<file path="src/rtl/lsu_pkg.sv">
// Shared types and helpers for the load/store sequencer: FSM states,
// decoder width/sign (bmc) encodings and access legality checks.
package lsu_pkg;

   typedef enum logic [1:0] {
      IDLE   = 2'd0,
      REQ    = 2'd1,
      WAIT_R = 2'd2,
      DONE   = 2'd3
   } lsu_state_e;

   localparam logic [2:0] BMC_B  = 3'b000;
   localparam logic [2:0] BMC_H  = 3'b001;
   localparam logic [2:0] BMC_W  = 3'b010;
   localparam logic [2:0] BMC_BU = 3'b100;
   localparam logic [2:0] BMC_HU = 3'b101;

   function automatic logic is_misaligned(input logic [2:0] bmc, input logic [1:0] addr_lo);
      logic mis;
      mis = 1'b0;
      case (bmc)
         BMC_H, BMC_HU: mis = addr_lo[0];
         BMC_W:         mis = (addr_lo != 2'b00);
         default:       mis = 1'b0;
      endcase
      return mis;
   endfunction

   // Unsigned widths only make sense for loads; a store with them is illegal.
   function automatic logic is_legal_bmc(input logic [2:0] bmc, input logic is_load);
      logic ok;
      ok = 1'b0;
      case (bmc)
         BMC_B, BMC_H, BMC_W: ok = 1'b1;
         BMC_BU, BMC_HU:      ok = is_load;
         default:             ok = 1'b0;
      endcase
      return ok;
   endfunction

endpackage

</file>
<file path="src/rtl/lsu_align.sv">
// Byte-lane steering for stores (strobes + replicated data) and
// byte/half extraction with sign or zero extension for loads.
module lsu_align
   import lsu_pkg::*;
(
   input  logic [2:0]  bmc,
   input  logic [1:0]  addr_lo,
   input  logic [31:0] st_data,
   input  logic [31:0] rd_word,
   output logic [3:0]  st_strb,
   output logic [31:0] st_lanes,
   output logic [31:0] ld_ext
);

   logic [7:0]  ld_byte;
   logic [15:0] ld_half;

   always_comb begin
      ld_byte  = rd_word[{addr_lo, 3'b000} +: 8];
      ld_half  = addr_lo[1] ? rd_word[31:16] : rd_word[15:0];
      st_strb  = 4'b0000;
      st_lanes = 32'h0000_0000;
      ld_ext   = 32'h0000_0000;
      case (bmc)
         BMC_B, BMC_BU: begin
            st_strb  = 4'b0001 << addr_lo;
            st_lanes = {4{st_data[7:0]}};
            ld_ext   = bmc[2] ? {24'h00_0000, ld_byte} : {{24{ld_byte[7]}}, ld_byte};
         end
         BMC_H, BMC_HU: begin
            st_strb  = 4'b0011 << addr_lo;
            st_lanes = {2{st_data[15:0]}};
            ld_ext   = bmc[2] ? {16'h0000, ld_half} : {{16{ld_half[15]}}, ld_half};
         end
         BMC_W: begin
            st_strb  = 4'b1111;
            st_lanes = st_data;
            ld_ext   = rd_word;
         end
         default: begin
            st_strb  = 4'b0000;
            st_lanes = 32'h0000_0000;
            ld_ext   = 32'h0000_0000;
         end
      endcase
   end

endmodule

</file>
<file path="src/rtl/lsu_ctrl.sv">
// Load/store sequencer: turns decoder mr/mw/bmc + ALU address into a
// req/ack/rvalid bus transaction and stalls the PC while it is outstanding.
module lsu_ctrl #(
   parameter int TIMEOUT = 255
) (
   input  logic        clk,
   input  logic        rst,
   input  logic        mr,
   input  logic        mw,
   input  logic [2:0]  bmc,
   input  logic [31:0] addr,
   input  logic [31:0] wdata,
   output logic        stall,
   output logic [31:0] ld_data,
   output logic        ld_valid,
   output logic        err,
   output logic        bus_req,
   output logic        bus_we,
   output logic [31:0] bus_addr,
   output logic [3:0]  bus_wstrb,
   output logic [31:0] bus_wdata,
   input  logic        bus_ack,
   input  logic [31:0] bus_rdata,
   input  logic        bus_rvalid
);
   import lsu_pkg::*;

   localparam int             CW       = $clog2(TIMEOUT + 1);
   localparam logic [CW-1:0]  CNT_LAST = CW'(TIMEOUT - 1);

   lsu_state_e  state_q, state_d;
   logic [CW-1:0] cnt_q, cnt_d;
   logic        bus_req_q, bus_req_d;
   logic        bus_we_q, bus_we_d;
   logic [31:0] bus_addr_q, bus_addr_d;
   logic [3:0]  bus_wstrb_q, bus_wstrb_d;
   logic [31:0] bus_wdata_q, bus_wdata_d;
   logic [31:0] ld_data_q, ld_data_d;
   logic        ld_valid_q, ld_valid_d;
   logic        err_q, err_d;
   logic [2:0]  bmc_q, bmc_d;
   logic [1:0]  addr_lo_q, addr_lo_d;

   logic        access, is_load, legal;
   logic [2:0]  al_bmc;
   logic [1:0]  al_addr_lo;
   logic [3:0]  st_strb;
   logic [31:0] st_lanes, ld_ext;

   assign access  = mr | mw;
   assign is_load = mr;
   assign legal   = is_legal_bmc(bmc, is_load) & ~is_misaligned(bmc, addr[1:0]);

   // The aligner sees live decoder fields when launching, latched ones afterwards.
   assign al_bmc     = (state_q == IDLE) ? bmc : bmc_q;
   assign al_addr_lo = (state_q == IDLE) ? addr[1:0] : addr_lo_q;

   lsu_align u_align (
      .bmc      (al_bmc),
      .addr_lo  (al_addr_lo),
      .st_data  (wdata),
      .rd_word  (bus_rdata),
      .st_strb  (st_strb),
      .st_lanes (st_lanes),
      .ld_ext   (ld_ext)
   );

   always_comb begin
      state_d     = state_q;
      cnt_d       = cnt_q;
      bus_req_d   = bus_req_q;
      bus_we_d    = bus_we_q;
      bus_addr_d  = bus_addr_q;
      bus_wstrb_d = bus_wstrb_q;
      bus_wdata_d = bus_wdata_q;
      ld_data_d   = ld_data_q;
      ld_valid_d  = 1'b0;
      err_d       = 1'b0;
      bmc_d       = bmc_q;
      addr_lo_d   = addr_lo_q;
      case (state_q)
         IDLE: begin
            if (access) begin
               if (legal) begin
                  bus_req_d   = 1'b1;
                  bus_we_d    = ~is_load;
                  bus_addr_d  = {addr[31:2], 2'b00};
                  bus_wstrb_d = is_load ? 4'b0000 : st_strb;
                  bus_wdata_d = is_load ? 32'h0000_0000 : st_lanes;
                  bmc_d       = bmc;
                  addr_lo_d   = addr[1:0];
                  cnt_d       = '0;
                  state_d     = REQ;
               end else begin
                  err_d   = 1'b1;
                  state_d = DONE;
               end
            end
         end
         REQ: begin
            cnt_d = cnt_q + CW'(1);
            if (bus_ack && (bus_we_q || bus_rvalid)) begin
               bus_req_d = 1'b0;
               state_d   = DONE;
               if (!bus_we_q) begin
                  ld_data_d  = ld_ext;
                  ld_valid_d = 1'b1;
               end
            end else if (cnt_q == CNT_LAST) begin
               bus_req_d = 1'b0;
               err_d     = 1'b1;
               state_d   = DONE;
               if (!bus_we_q) ld_data_d = 32'h0000_0000;
            end else if (bus_ack) begin
               bus_req_d = 1'b0;
               state_d   = WAIT_R;
            end
         end
         WAIT_R: begin
            cnt_d = cnt_q + CW'(1);
            if (bus_rvalid) begin
               ld_data_d  = ld_ext;
               ld_valid_d = 1'b1;
               state_d    = DONE;
            end else if (cnt_q == CNT_LAST) begin
               err_d     = 1'b1;
               ld_data_d = 32'h0000_0000;
               state_d   = DONE;
            end
         end
         DONE: begin
            // The retiring instruction's mr/mw are still up here; never relaunch.
            state_d = IDLE;
         end
         default: state_d = IDLE;
      endcase
   end

   always_ff @(posedge clk) begin
      if (rst) begin
         state_q     <= IDLE;
         cnt_q       <= '0;
         bus_req_q   <= 1'b0;
         bus_we_q    <= 1'b0;
         bus_addr_q  <= 32'h0000_0000;
         bus_wstrb_q <= 4'b0000;
         bus_wdata_q <= 32'h0000_0000;
         ld_data_q   <= 32'h0000_0000;
         ld_valid_q  <= 1'b0;
         err_q       <= 1'b0;
         bmc_q       <= 3'b000;
         addr_lo_q   <= 2'b00;
      end else begin
         state_q     <= state_d;
         cnt_q       <= cnt_d;
         bus_req_q   <= bus_req_d;
         bus_we_q    <= bus_we_d;
         bus_addr_q  <= bus_addr_d;
         bus_wstrb_q <= bus_wstrb_d;
         bus_wdata_q <= bus_wdata_d;
         ld_data_q   <= ld_data_d;
         ld_valid_q  <= ld_valid_d;
         err_q       <= err_d;
         bmc_q       <= bmc_d;
         addr_lo_q   <= addr_lo_d;
      end
   end

   assign stall     = (state_q != DONE) & access & ~rst;
   assign ld_data   = ld_data_q;
   assign ld_valid  = ld_valid_q;
   assign err       = err_q;
   assign bus_req   = bus_req_q;
   assign bus_we    = bus_we_q;
   assign bus_addr  = bus_addr_q;
   assign bus_wstrb = bus_wstrb_q;
   assign bus_wdata = bus_wdata_q;

endmodule

</file>
<file path="config.mk">
export PLATFORM = asap7
export DESIGN_NAME = lsu_ctrl
export DESIGN_NICKNAME = d
export VERILOG_FILES = /design/src/rtl/lsu_pkg.sv /design/src/rtl/lsu_align.sv /design/src/rtl/lsu_ctrl.sv
export SDC_FILE = /design/constraint.sdc
export NUM_CORES = 1
export LEC_CHECK = 0
export ABC_AREA = 1
export BUFFER_PORTS_ARGS = -buffer_cell BUFx2_ASAP7_75t_R
export CAP_MARGIN = 0
export CORE_AREA = 1 1 16.2 16.4
export CORNER = TC
export DETAILED_ROUTE_END_ITERATION = 8
export DIE_AREA = 0 0 17.2 17.4
export PLACE_DENSITY = 0.73
export SLEW_MARGIN = 20
export SYNTH_ARGS = -nofsm -noshare
export SYNTH_HDL_FRONTEND = slang
export SYNTH_SLANG_ARGS = --single-unit
</file>
<file path="constraint.sdc">
# times in ps, capacitances in fF
create_clock -name clk -period 320 [get_ports clk]
set_clock_uncertainty 20 [all_clocks]
set_input_delay 64 -clock clk [delete_from_list [all_inputs] [get_ports clk]]
set_output_delay 64 -clock clk [all_outputs]
set_load 2 [all_outputs]
</file>
After elaboration in Yosys (flattened, before gate mapping)
Cells that the tools add are included.

Add/subtract/negate cells: 1. $mul: 0. Div/mod/pow operators: 0. $lt $le $gt $ge: 0. Eq/ne operators: 20. Shifts and indexed selects: 3. Muxes and demuxes: 46. Bitwise gates (word level): 7. Reduce and logical (&&, ||, !) cells: 20.

Operators with widths (count): $mux W32 (9); $pmux W32 S3 (2); $pmux W32 S2 (1); $shiftx A32 B6 Y8 (1); $mux W16 (1); $mux W2 (8); $mux W8 (2); $pmux W8 S2 (1); $mux W1 (13); $eq A3 B3 Y1 const B (4); $ne A3 B3 Y1 const B (4); $pmux W4 S3 (1); $reduce_or A2 Y1 (5); $reduce_and A3 Y1 (3); $add A8 B1 Y8 const B (1); $eq A8 B8 Y1 const B (1); $pmux W1 S2 (4); $pmux W2 S4 (1); $reduce_bool A2 Y1 (4); $eq A3 B1 Y1 const B (2); $eq A3 B2 Y1 const B (2); $logic_not A3 Y1 (2); $ne A2 B2 Y1 const B (3); $reduce_and A5 Y1 (1); 16 further kinds (21).

Register bits: 117. Latch bits: 0. Memory bits (writable): 0. Memory bits (read-only): 0. Input bits: 105. Output and inout bits: 105. Memories kept: 0.

Longest topological paths before layout
Gate-level depths: netlist of the first run.

Depth in word-level cells: 8. Depth in mapped cells: 11. Gate-level depth less buffers: 9.

Cells and area by module
From an unflattened synthesis of the first run, not the netlist that was laid out.

Cell total of the unflattened synthesis: 1106. Area total of the unflattened synthesis: 134.136 um^2.

Modules (own cells, without submodules): lsu_ctrl (instances 1, cells each 838, area each 106.128 um^2, sequential area each 34.117 um^2); lsu_align (instances 1, cells each 268, area each 28.008 um^2, sequential area each 0.000 um^2).

Worst setup path after synthesis of the first run
OpenSTA, ideal clock, no wires.

Path type: register to register. From: register state_q[0]. To: register ld_data_q[12], in the netlist ld_data[12]. Library setup time: 21.5 ps. Data arrival time: 274.6 ps. Path slack: 3.9 ps. Cell stages (with the launch flop): 12. Buffers on the path: 2. Cell sequence: DFFHQNx1 -> BUFx6f -> NAND2x2 -> INVx2 -> AOI21x1 -> INVx2 -> AOI21x1 -> OAI21x1 -> NOR2x2 -> BUFx6f -> OAI21x1 -> AOI21x1.

Cells in the longest elaborated chain, start to end: 8. Elaborated cells on any way between the ends: 27. Those cells by class: eq/ne: 10; shift: 1; mux: 10; reduce/logical: 6.

RTL lines: start, declared (line lsu_ctrl.sv:31) `lsu_state_e state_q, state_d;`; start signal, assigned (line lsu_ctrl.sv:154) `state_q <= state_d;`; $logic_not A2 Y1 (line lsu_ctrl.sv:55, lsu_ctrl.sv:56); $mux W2 or $mux W3 (tied branches) (line lsu_ctrl.sv:56, lsu_ctrl.sv:55); $shiftx A32 B6 Y8, or another cell as far along (line lsu_align.sv:19) `ld_byte = rd_word[{addr_lo, 3'b000} +: 8];`; $mux W32, or another cell as far along (line lsu_align.sv:28) `ld_ext = bmc[2] ? {24'h00_0000, ld_byte} : {{24{ld_byte[7]}}, ld_byte};`; $pmux W32 S3 (line lsu_align.sv:24) `case (bmc)`; $mux W32 (line lsu_ctrl.sv:105) `if (!bus_we_q) begin`; $mux W32 (line lsu_ctrl.sv:102) `if (bus_ack && (bus_we_q || bus_rvalid)) begin`; $pmux W32 S2 (line lsu_ctrl.sv:81) `case (state_q)`; end signal, assigned (line lsu_ctrl.sv:161) `ld_data_q <= ld_data_d;`; end, declared (line lsu_ctrl.sv:38) `logic [31:0] ld_data_q, ld_data_d;`.

Several ways; a longest one is shown, not always the timed one. The select of a mux whose other input is x is not followed. A chain may end at the register's enable or synchronous reset.

Final worst setup path of the first run
From: register state_q[0]. To: register ld_data_q[24], in the netlist ld_data[24].

The elaborated chain is that of the path after synthesis.

==> run metrics, run 1 <==
Post-Route WL 2480 microns; diode count 0; Yosys Warn Count 1; DR iter-0 viols around 110; Synth top area share 34.9%; final hold slack a little over 3 ps; Vias per Instance 6.43; FF/Latch Area 34.1 sq um; fin nets 1268; clock buffer depth 2; Slew @ Worst Pin about 140 ps; first-pass GRT wire length 3800 microns; critical path's slowest cell DFFHQNx1; residual DRC count 0; CP endpoint kind register; final worst slack -8.98 ps; RSZ-0062 raised after global routing true; Setup crit start state_q[0]; leak pwr 132 nW; Worst IR Drop VDD 5.15 mV; status complete, but fails checks; Hold EP bus_wdata[5]; Worst-Skew Late Latency 84 ps; MaxCap Viol Count 0; cell taking the most area after synthesis DFFHQNx1; commonest non-fill, non-tap cell in the layout BUFx2; HP Class in2reg; Worst Setup Start Kind register; CP peak stage delay around 53 ps; Buf/Inv on CP 4; most frequent cells in the layout BUFx2 (317), INVx1 (150), DFFHQNx1 (117); PwrDens 12900 mW/mm^2; per-cell routed wire length a little under 2 microns; WS Path Type reg2reg; num rows 56; failing checks negative setup slack; Area growth, synth to finish 39.5%; worst hold start wdata[5]; core footprint 229 sq um; Hold Vio Cnt, Final 0; CTS Buf Count 17; Antenna Nets Post-Route 0; Detail Route M4 WL between 200 and 300 microns; crit-path cells BUFx6f, BUFx12f, NAND2x2, BUFx6f, NOR2x2, OAI21x1, AOI21x1, OAI21x1, NOR2x2, BUFx6f, OAI21x1, AOI21x1; clk sinks 117; overall power 1.76 mW; Starting Density ~43%; Die Span Y 17.4 microns; Netlist cell types 30; total die area 299 sq um; Cells on Worst Hold Path 3; peak fanout along the critical path 8; die width 17.2 microns; HPWL after DPL 1760 microns; Vias 8288; Clk pin slew, worst setup/hold paths 16 ps; delay-heaviest family, CP buffers and inverters; period utilisation layout 103%; R2R Setup Slk -9 ps; IO Port Bufs between 200 and 250; max-slew violations 0; Boundary Pins 210; largest net degree at the start of global routing 42; Seq cells post-synth 117; H-tree depth 4; grt total ovfl 0; RR Endpoint ld_data[24]; Crit path depth 12; most area-consuming cells after synthesis DFFHQNx1 (35%), OAI21x1 (10%), AOI21x1 (9.1%), OA21x2 (8.0%), INVx1 (6.9%); R2R depth 12; final core utilization roughly three fifths; clock root buffer BUFx4; CTS tree built; M3 WL post-DR 1160 microns; M2 wire length between 900 and 1000 microns; Worst EP required 372 ps; vias in the first global route between 7000 and 8000; Gate Count Post-Synth 800; layout cell share with drive strength beyond 1 roughly 48%; fill count 1093; Avg Inst Size Synth 0.122 sq um; routability cong. approximately 0.58; Total GRT Usage 9.74%; CP Data Arrival Time 381 ps; Final min period 329 ps; sequential area share after synthesis 34.9%; max_slew headroom 55.9%; DRT Pass-1 Iters 4; # setup viols final 32; RR Startpoint state_q[0]; Multi-input gate area 52.6 sq um; Post-Syn Area roughly 98 sq um; max frequency 3040 MHz
==> how the worst max path moves through the flow <==
stage	slack, ps	to
final	-9	ld_data[24]
after global routing	-22	ld_data[27]
after CTS	-8	stall
after detailed placement	-0.2	bus_addr[19]
after global placement	4	bus_addr[10]
after floorplan	4	ld_data[12]
==> cells in the mapped netlist, drive strengths merged <==
cell type,instances
AND2,20
AND3,5
AO21,24
AO22,33
AO32,1
AOI21,76
AOI22,2
BUF,52
DFFHQN,117
INV,158
NAND2,70
NAND3,16
NOR2,33
NOR3,2
OA21,77
OA211,2
OAI21,84
OAI22,19
OR2,2
OR3,5
TIELO,1
XOR2,1
==> tightest hold or removal path, cell delays in order <==
cell,delay [ps]
BUFx2,15
BUFx2,20
AO22x1,20
==> stage by stage <==
step	cell area, sq um	std cells	TNS, ps	setup WS [ps]
2_1_floorplan	97.9	801	0	3.89
3_3_place_gp	116	1110	0	3.67
3_5_place_dp	116	1110	-0.169	-0.169
4_1_cts	132	1259	-106	-8.35
5_1_grt	136	1288	-601	-22.4
6_report	136	1288	-138	-8.98
==> registers in the layout (all words and copies together) (netlist names) <==
name / cells
addr_lo_q: 2
bmc_q: 3
bus_addr: 30
bus_req: 1
bus_wdata: 32
bus_we: 1
bus_wstrb: 4
cnt_q: 8
err: 1
ld_data: 32
ld_valid: 1
state_q: 2
==> layout make-up <==
cell class	count	share of cell area, %
clock inverter	12	1.53
tap	112	2.39
tie	2	0.0641
sequential	117	25.0
timing repair buffer	395	24.0
clock buffer	20	3.26
multi-input combinational	472	38.5
inverter	158	5.22
==> layer usage <==
layer | track usage, % | vias up | share of wire [%]
M7 | 0 | - | 0
M6 | 0 | 0 | 0
M5 | 3.56 | 0 | 4.8
M4 | 4.07 | 123 | 11
M3 | 18.5 | 527 | 47
M2 | 21.7 | 4312 | 38
M1 | - | 3326 | -
==> kinds of logic (layout without fill, tap and decap cells) <==
family | Yosys count | count (layout) | share of synthesized area (%)
other cells | 1 | 2 | 0.0447
compound gates | 318 | 318 | 37.2
xor+xnor | 1 | 1 | 0.164
simple gates | 153 | 153 | 15.7
buf+inv | 210 | 585 | 12.1
flops | 117 | 117 | 34.9
==> where the power goes <==
group	internal (mW)	switching, mW
Sequential	0.491	0.0137
Combinational	0.320	0.400
Clock	0.317	0.220
Total	1.13	0.633
==> repair_timing <==
action / in CTS / in global routing
setup buffers: 9 / 22
cloned: 1 / 3
pin swaps: 7 / 34
hold endpoints to repair: 63 / 4
resized for setup: 29 / 32
hold buffers: 107 / 4
setup endpoints to repair: 1 / 108
No activity file was read; power rests on OpenSTA's default activity.
==> inputs of run 2 (changes only) <==
- ABC_AREA: 1 -> unset
- CORE_AREA: 1 1 16.2 16.4 -> 1 1 15.8 16
- DIE_AREA: 0 0 17.2 17.4 -> 0 0 16.8 17
- PLACE_DENSITY: 0.73 -> 0.74
==> run 2 against run 1 <==
- the flow still finishes with violations (negative setup slack)
- area after synthesis decreased by 5.4%
- synthesized cell count decreased by 8.3%
- sequential share of layout area increased by 2.0 points
- clock-buffer cell count increased by 2
- fmax decreased by 0.86%
- first-iteration DRC count increased to 3.0 times the previous value
- combinational power decreased by 18%
- highest routed layer unchanged
==> run metrics, run 2 <==
sequential power share 30.2%; Final min period approximately 330 ps; period utilisation layout 104%; P_sw 0.525 mW; final worst slack -11.8 ps; commonest non-fill, non-tap cell in the layout BUFx2; Starting Density 42.3%; CTS tree built; diode count 0; MaxCap Viol Count 0; routability cong. 0.583; worst hold start addr[12]; fin nets 1147; per-cell routed wire length ~2.3 microns; Worst EP required roughly 240 ps; Area growth, synth to finish 36.6%; HPWL after DPL 1840 microns; most frequent cells after synthesis DFFHQNx1 (117), INVx1 (115), OA211x2 (90), NAND2x1 (78), BUFx2 (54); Post-synth top flop DFFHQNx1; Worst Setup Start Kind register; DRT Pass-1 Iters 4; layout cell share with drive strength beyond 1 between 50% and 60%; clock share of power 34.1%; num rows 55; WS Path Type reg2out; Post-Route WL approximately 2700 microns; max frequency between 3000 and 4000 MHz; Buf/Inv on CP 3; fill count approximately 1000; IO Port Bufs 207; total die area 286 sq um; crit-path cells BUFx3, BUFx6f, OR2x2, AND3x1, BUFx3; RSZ-0062 raised after global routing true; largest net degree at the start of global routing 60; Int Pwr between 1 and 1.5 mW; Worst-Skew Late Latency 86 ps; delay-heaviest family, CP flip-flops; final setup TNS -139 ps; Die Span Y 17 microns; fin cells 1165; Netlist cell types 41; max_slew headroom 71.7%; Slew @ Worst Pin about 91 ps; Setup crit start state_q[0]; # setup viols final 31; first-pass GRT wire length 4110 microns; CTS Buf Count 17; Clk pin slew, worst setup/hold paths 18 ps; sequential area share after synthesis 36.8%; async set-reset flop share out of synthesis 0%; Seq cells post-synth 117; failing checks negative setup slack; cell taking the most area after synthesis DFFHQNx1; H-tree depth 4; Worst IR Drop VDD 4.10 mV; vias in the first global route 8094; CP endpoint kind output pin; critical path's slowest cell DFFHQNx1; max-slew violations 0; DR iter-0 viols between 300 and 400; clk sinks 117; peak fanout along the critical path 3; CP Data Arrival Time ~250 ps; PwrDens about 13000 mW/mm^2; Antenna Nets Post-Route 0; Sw Ratio 31.9%; HP Class in2reg; Synth top area share 36.8%; Boundary Pins 210; Avg Inst Size Synth 0.126 sq um; clock buffer depth 2; core footprint 219 sq um; Vias slightly below 9000; most frequent cells in the layout BUFx2 (281), DFFHQNx1 (117), INVx1 (113); Cells after DPL 1041; most area-consuming cells after synthesis DFFHQNx1 (37%), OA211x2 (11%), NAND2x1 (7.4%), INVx1 (5.4%), AO32x1 (5.0%); Multi-input gate area 48.4 sq um; RR Startpoint state_q[0]; Vias per Instance between 7 and 8; CP most frequent cell BUFx3; FF/Latch Area 34.1 sq um; worst slack, placed -7.80 ps; leak pwr 126 nW; Gate Count Post-Synth 734; Yosys Warn Count 1; clock root buffer BUFx4; residual DRC count 0; status complete, but fails checks; die width 16.8 microns; Post-Syn Area 92.6 sq um; Comb power frac 35.7%; CP peak stage delay 61 ps; grt total ovfl 0; top-count cell post-synth DFFHQNx1; Total GRT Usage 11.2%; Hold Vio Cnt, Final 0
run 2: cell count changes in the layout (fill, tap and decap cells not counted), moves of 24 or more:
| cell | previous run | this run |
|---|---|---|
| BUFx2 | 317 | 281 |
| AOI21x1 | 76 | 1 |
| OR4x1 | 0 | 37 |
| OA21x2 | 77 | 9 |
| OAI21x1 | 84 | 8 |
| AO21x1 | 23 | 47 |
| AO222x2 | 0 | 25 |
| OA211x2 | 2 | 90 |
| INVx1 | 150 | 113 |
| AO32x1 | 1 | 40 |
run 2: path summary, 6_finish.rpt:
check,endpoint,slack (ps),depth (start not counted)
worst min register to register,bus_req,39,1
worst max-delay path,stall,-12,5
worst min-delay path,bus_addr[12],6,3
worst max register to register,ld_data[3],-12,9
run 2: tightest hold or removal path, stage by stage:
cell     delay [ps]
BUFx2            15
BUFx2            17
OA211x2          30
run 2: cells by family (layout without fill, tap and decap cells):
| logic type | after synthesis | in the layout | synth area share [%] |
|---|---|---|---|
| AO/OA/AOI/OAI | 252 | 253 | 32.6 |
| buffers and inverters | 185 | 500 | 11.8 |
| AND/OR/NAND/NOR | 177 | 181 | 18.4 |
| flip-flops | 117 | 117 | 36.8 |
| XOR/XNOR | 2 | 2 | 0.346 |
| other | 1 | 2 | 0.0472 |
run 2: what timing repair did:
| action | in CTS | in global routing |
|---|---|---|
| pin swaps | 12 | 7 |
| hold buffers | 75 | 0 |
| endpoints found under the setup margin | 33 | 74 |
| setup buffers | 7 | 3 |
| cloned | 5 | 4 |
| resized for setup | 9 | 18 |
| endpoints found under the hold margin | 67 | 0 |
run 2: per-layer routing:
| layer | GRT usage [%] | wire [microns] | vias up |
|---|---|---|---|
| M1 | - | - | 3310 |
| M2 | 24.1 | 919 | 4625 |
| M3 | 21.9 | 1300 | 822 |
| M4 | 5.77 | 408 | 133 |
| M5 | 2.96 | 105 | 0 |
| M6 | 0 | 0 | 0 |
| M7 | 0 | 0 | - |
run 2: metrics by stage:
stage               utilization [%]  total power [mW]  hold WS, ps  cell area, sq um
floorplan                         -             0.922         35.8              93.0
global placement               51.0              1.03         38.9               112
detailed placement             51.0              1.03         38.4               112
CTS                            57.3              1.63         4.26               125
global route                   57.8              1.68         2.90               126
finish                         57.8              1.65         6.04               126
run 2: power groups by stage:
stage	clock (mW)	combinational, mW	sequential [mW]
2_1_floorplan	0	0.413	0.509
3_3_place_gp	0	0.517	0.512
3_5_place_dp	0	0.518	0.512
4_1_cts	0.563	0.567	0.497
5_1_grt	0.577	0.608	0.498
6_report	0.562	0.587	0.497
run 2: layout make-up:
type / instances / share of cell area, %
multi-input combinational: 436 / 38.3
tap: 110 / 2.54
clock inverter: 10 / 1.53
clock buffer: 22 / 3.84
sequential: 117 / 27.0
timing repair buffer: 353 / 22.8
tie: 2 / 0.0692
inverter: 115 / 4.01
==> inputs of run 3 (changes only) <==
- BUFFER_PORTS_ARGS: -buffer_cell BUFx2_ASAP7_75t_R -> unset
- DONT_BUFFER_PORTS: unset -> 1
- PLACE_DENSITY: 0.74 -> 0.65
==> run 3 against run 2 <==
- the run still ends with negative setup slack unresolved
- via count is 3.6% lower
- highest routed layer unchanged
- power is 1.1% lower
- worst setup slack better by 1.1 ps
- critical endpoint is now ld_data[15]
- non-clock buffer count is 104 lower
- final cell count is 9.1% lower
- sequential power hardly changed
- register-to-register slack hardly changed
- sequential cell count stayed put
- critical path type is now reg2reg
- largest cell class unchanged
- largest power group is now the clock network
- core utilization is 3.5 points lower
==> run metrics, run 3 (same netlist as run 2, synthesis figures left out) <==
status complete, but fails checks; failing checks negative setup slack; Antenna Nets Post-Route 0; PwrDens 13700 mW/mm^2; max_slew headroom 65.3%; diode count 0; clk sinks 117; Worst IR Drop VDD 5.70 mV; critical path's slowest cell DFFHQNx1; Slew @ Worst Pin 111 ps; CP endpoint kind register; Hold Vio Cnt, Final 0; delay-heaviest family, CP compound AO/OA/AOI/OAI gates; final worst slack -10.7 ps; layout cell share with drive strength beyond 1 approximately half; vias in the first global route 7701; Boundary Pins 210; residual DRC count 0; IO Port Bufs 0; Buf/Inv on CP 3; routability cong. 0.578; HP Class in2reg; Cells on Worst Hold Path 3; num rows 55; Starting Density 42.3%; fin area about 120 sq um; MaxCap Viol Count 0; RSZ-0062 raised after global routing true; Worst Setup Start Kind register; grt total ovfl 0; final core utilization a little over half; DR iter-0 viols 226; CP Data Arrival Time ~390 ps; core footprint 219 sq um; Crit path depth 8; R2R depth 8; area of placed instances 95.8 sq um; Worst-Skew Late Latency 83 ps; H-tree depth 4; total die area 286 sq um; Area growth, synth to finish 28.2%; fill count 956; Final min period 331 ps; largest net degree at the start of global routing just under 70; Vias between 8000 and 9000; commonest non-fill, non-tap cell in the layout BUFx2; first-pass GRT wire length 4130 microns; Total GRT Usage 11.5%; Worst EP required 375 ps; CTS Buf Count 17; Post-Route WL 2820 microns; peak fanout along the critical path 43; overall power 1.63 mW; most frequent cells in the layout BUFx2 (179), DFFHQNx1 (117), INVx1 (112); clock root buffer BUFx4; DRT Pass-1 Iters 4; crit-path cells BUFx3, NAND2x2, BUFx3, AND3x1, OA211x2, BUFx12f, AO222x2, OA211x2; Clk pin slew, worst setup/hold paths 16 ps; WS Path Type reg2reg; # setup viols final 37; CTS tree built; HPWL after DPL 1780 microns; period utilisation layout 103%; leak pwr 113 nW; fin nets 1041; per-cell routed wire length 2.66 microns; max frequency 3020 MHz; max-slew violations 0; die width 16.8 microns; CP peak stage delay 58 ps; clock buffer depth 2; Die Span Y 17 microns; Vias per Instance 8.09
-- run 3: worst paths after layout --
kind                                  from            end  slack, ps
worst max-delay path            state_q[1]    ld_data[15]        -11
worst min-delay path             wdata[31]  bus_wdata[31]          3
worst max register to register  state_q[1]    ld_data[15]        -11
worst min register to register     bus_req        bus_req         56
-- run 3: layer usage --
layer | part of all wire (%) | wire (microns) | up-vias | GRT usage [%]
M1 | - | - | 3095 | -
M2 | 30 | 849 | 4448 | 23.0
M3 | 46 | 1310 | 874 | 22.5
M4 | 18 | 494 | 154 | 6.27
M5 | 5.9 | 167 | 0 | 4.63
M6 | 0 | 0 | 0 | 0
M7 | 0 | 0 | - | 0
-- run 3: timing repair --
item | CTS | global route
setup buffers | 7 | 6
cloned | 5 | 2
hold buffers | 169 | 10
endpoints found under the hold margin | 86 | 10
setup endpoints to repair | 33 | 71
gates resized for setup | 22 | 9
pin swaps | 8 | 13
-- run 3: worst min-delay path: stages --
cell	delay (ps)
BUFx2	15
AO21x1	20
AO32x1	19
-- run 3: stage by stage --
stage	setup TNS (ps)	hold slack, ps	std cells	setup WS (ps)
2_1_floorplan	-6.24	35.8	735	-1.06
6_report	-254	3.14	1059	-10.7
3_3_place_gp	-27.6	38.5	828	-3.23
5_1_grt	-573	0.0374	1059	-16.1
3_5_place_dp	-135	39.1	828	-6.32
4_1_cts	-73.5	0.171	1041	-4.83
-- run 3: final cells by class --
cell class / instances / area, sq um / share of cell area (%)
timing repair buffer: 249 / 21.2 / 17.9
inverter: 115 / 5.07 / 4.27
sequential: 117 / 34.1 / 28.7
multi-input combinational: 434 / 48.4 / 40.7
tap: 110 / 3.21 / 2.70
clock inverter: 11 / 1.79 / 1.51
tie: 2 / 0.0875 / 0.0737
clock buffer: 21 / 4.88 / 4.11
-- run 3: report_power, final --
part / switching [mW] / internal, mW / total [mW]
sequential: 0.0187 / 0.479 / 0.498
combinational: 0.275 / 0.290 / 0.564
clock: 0.219 / 0.346 / 0.566
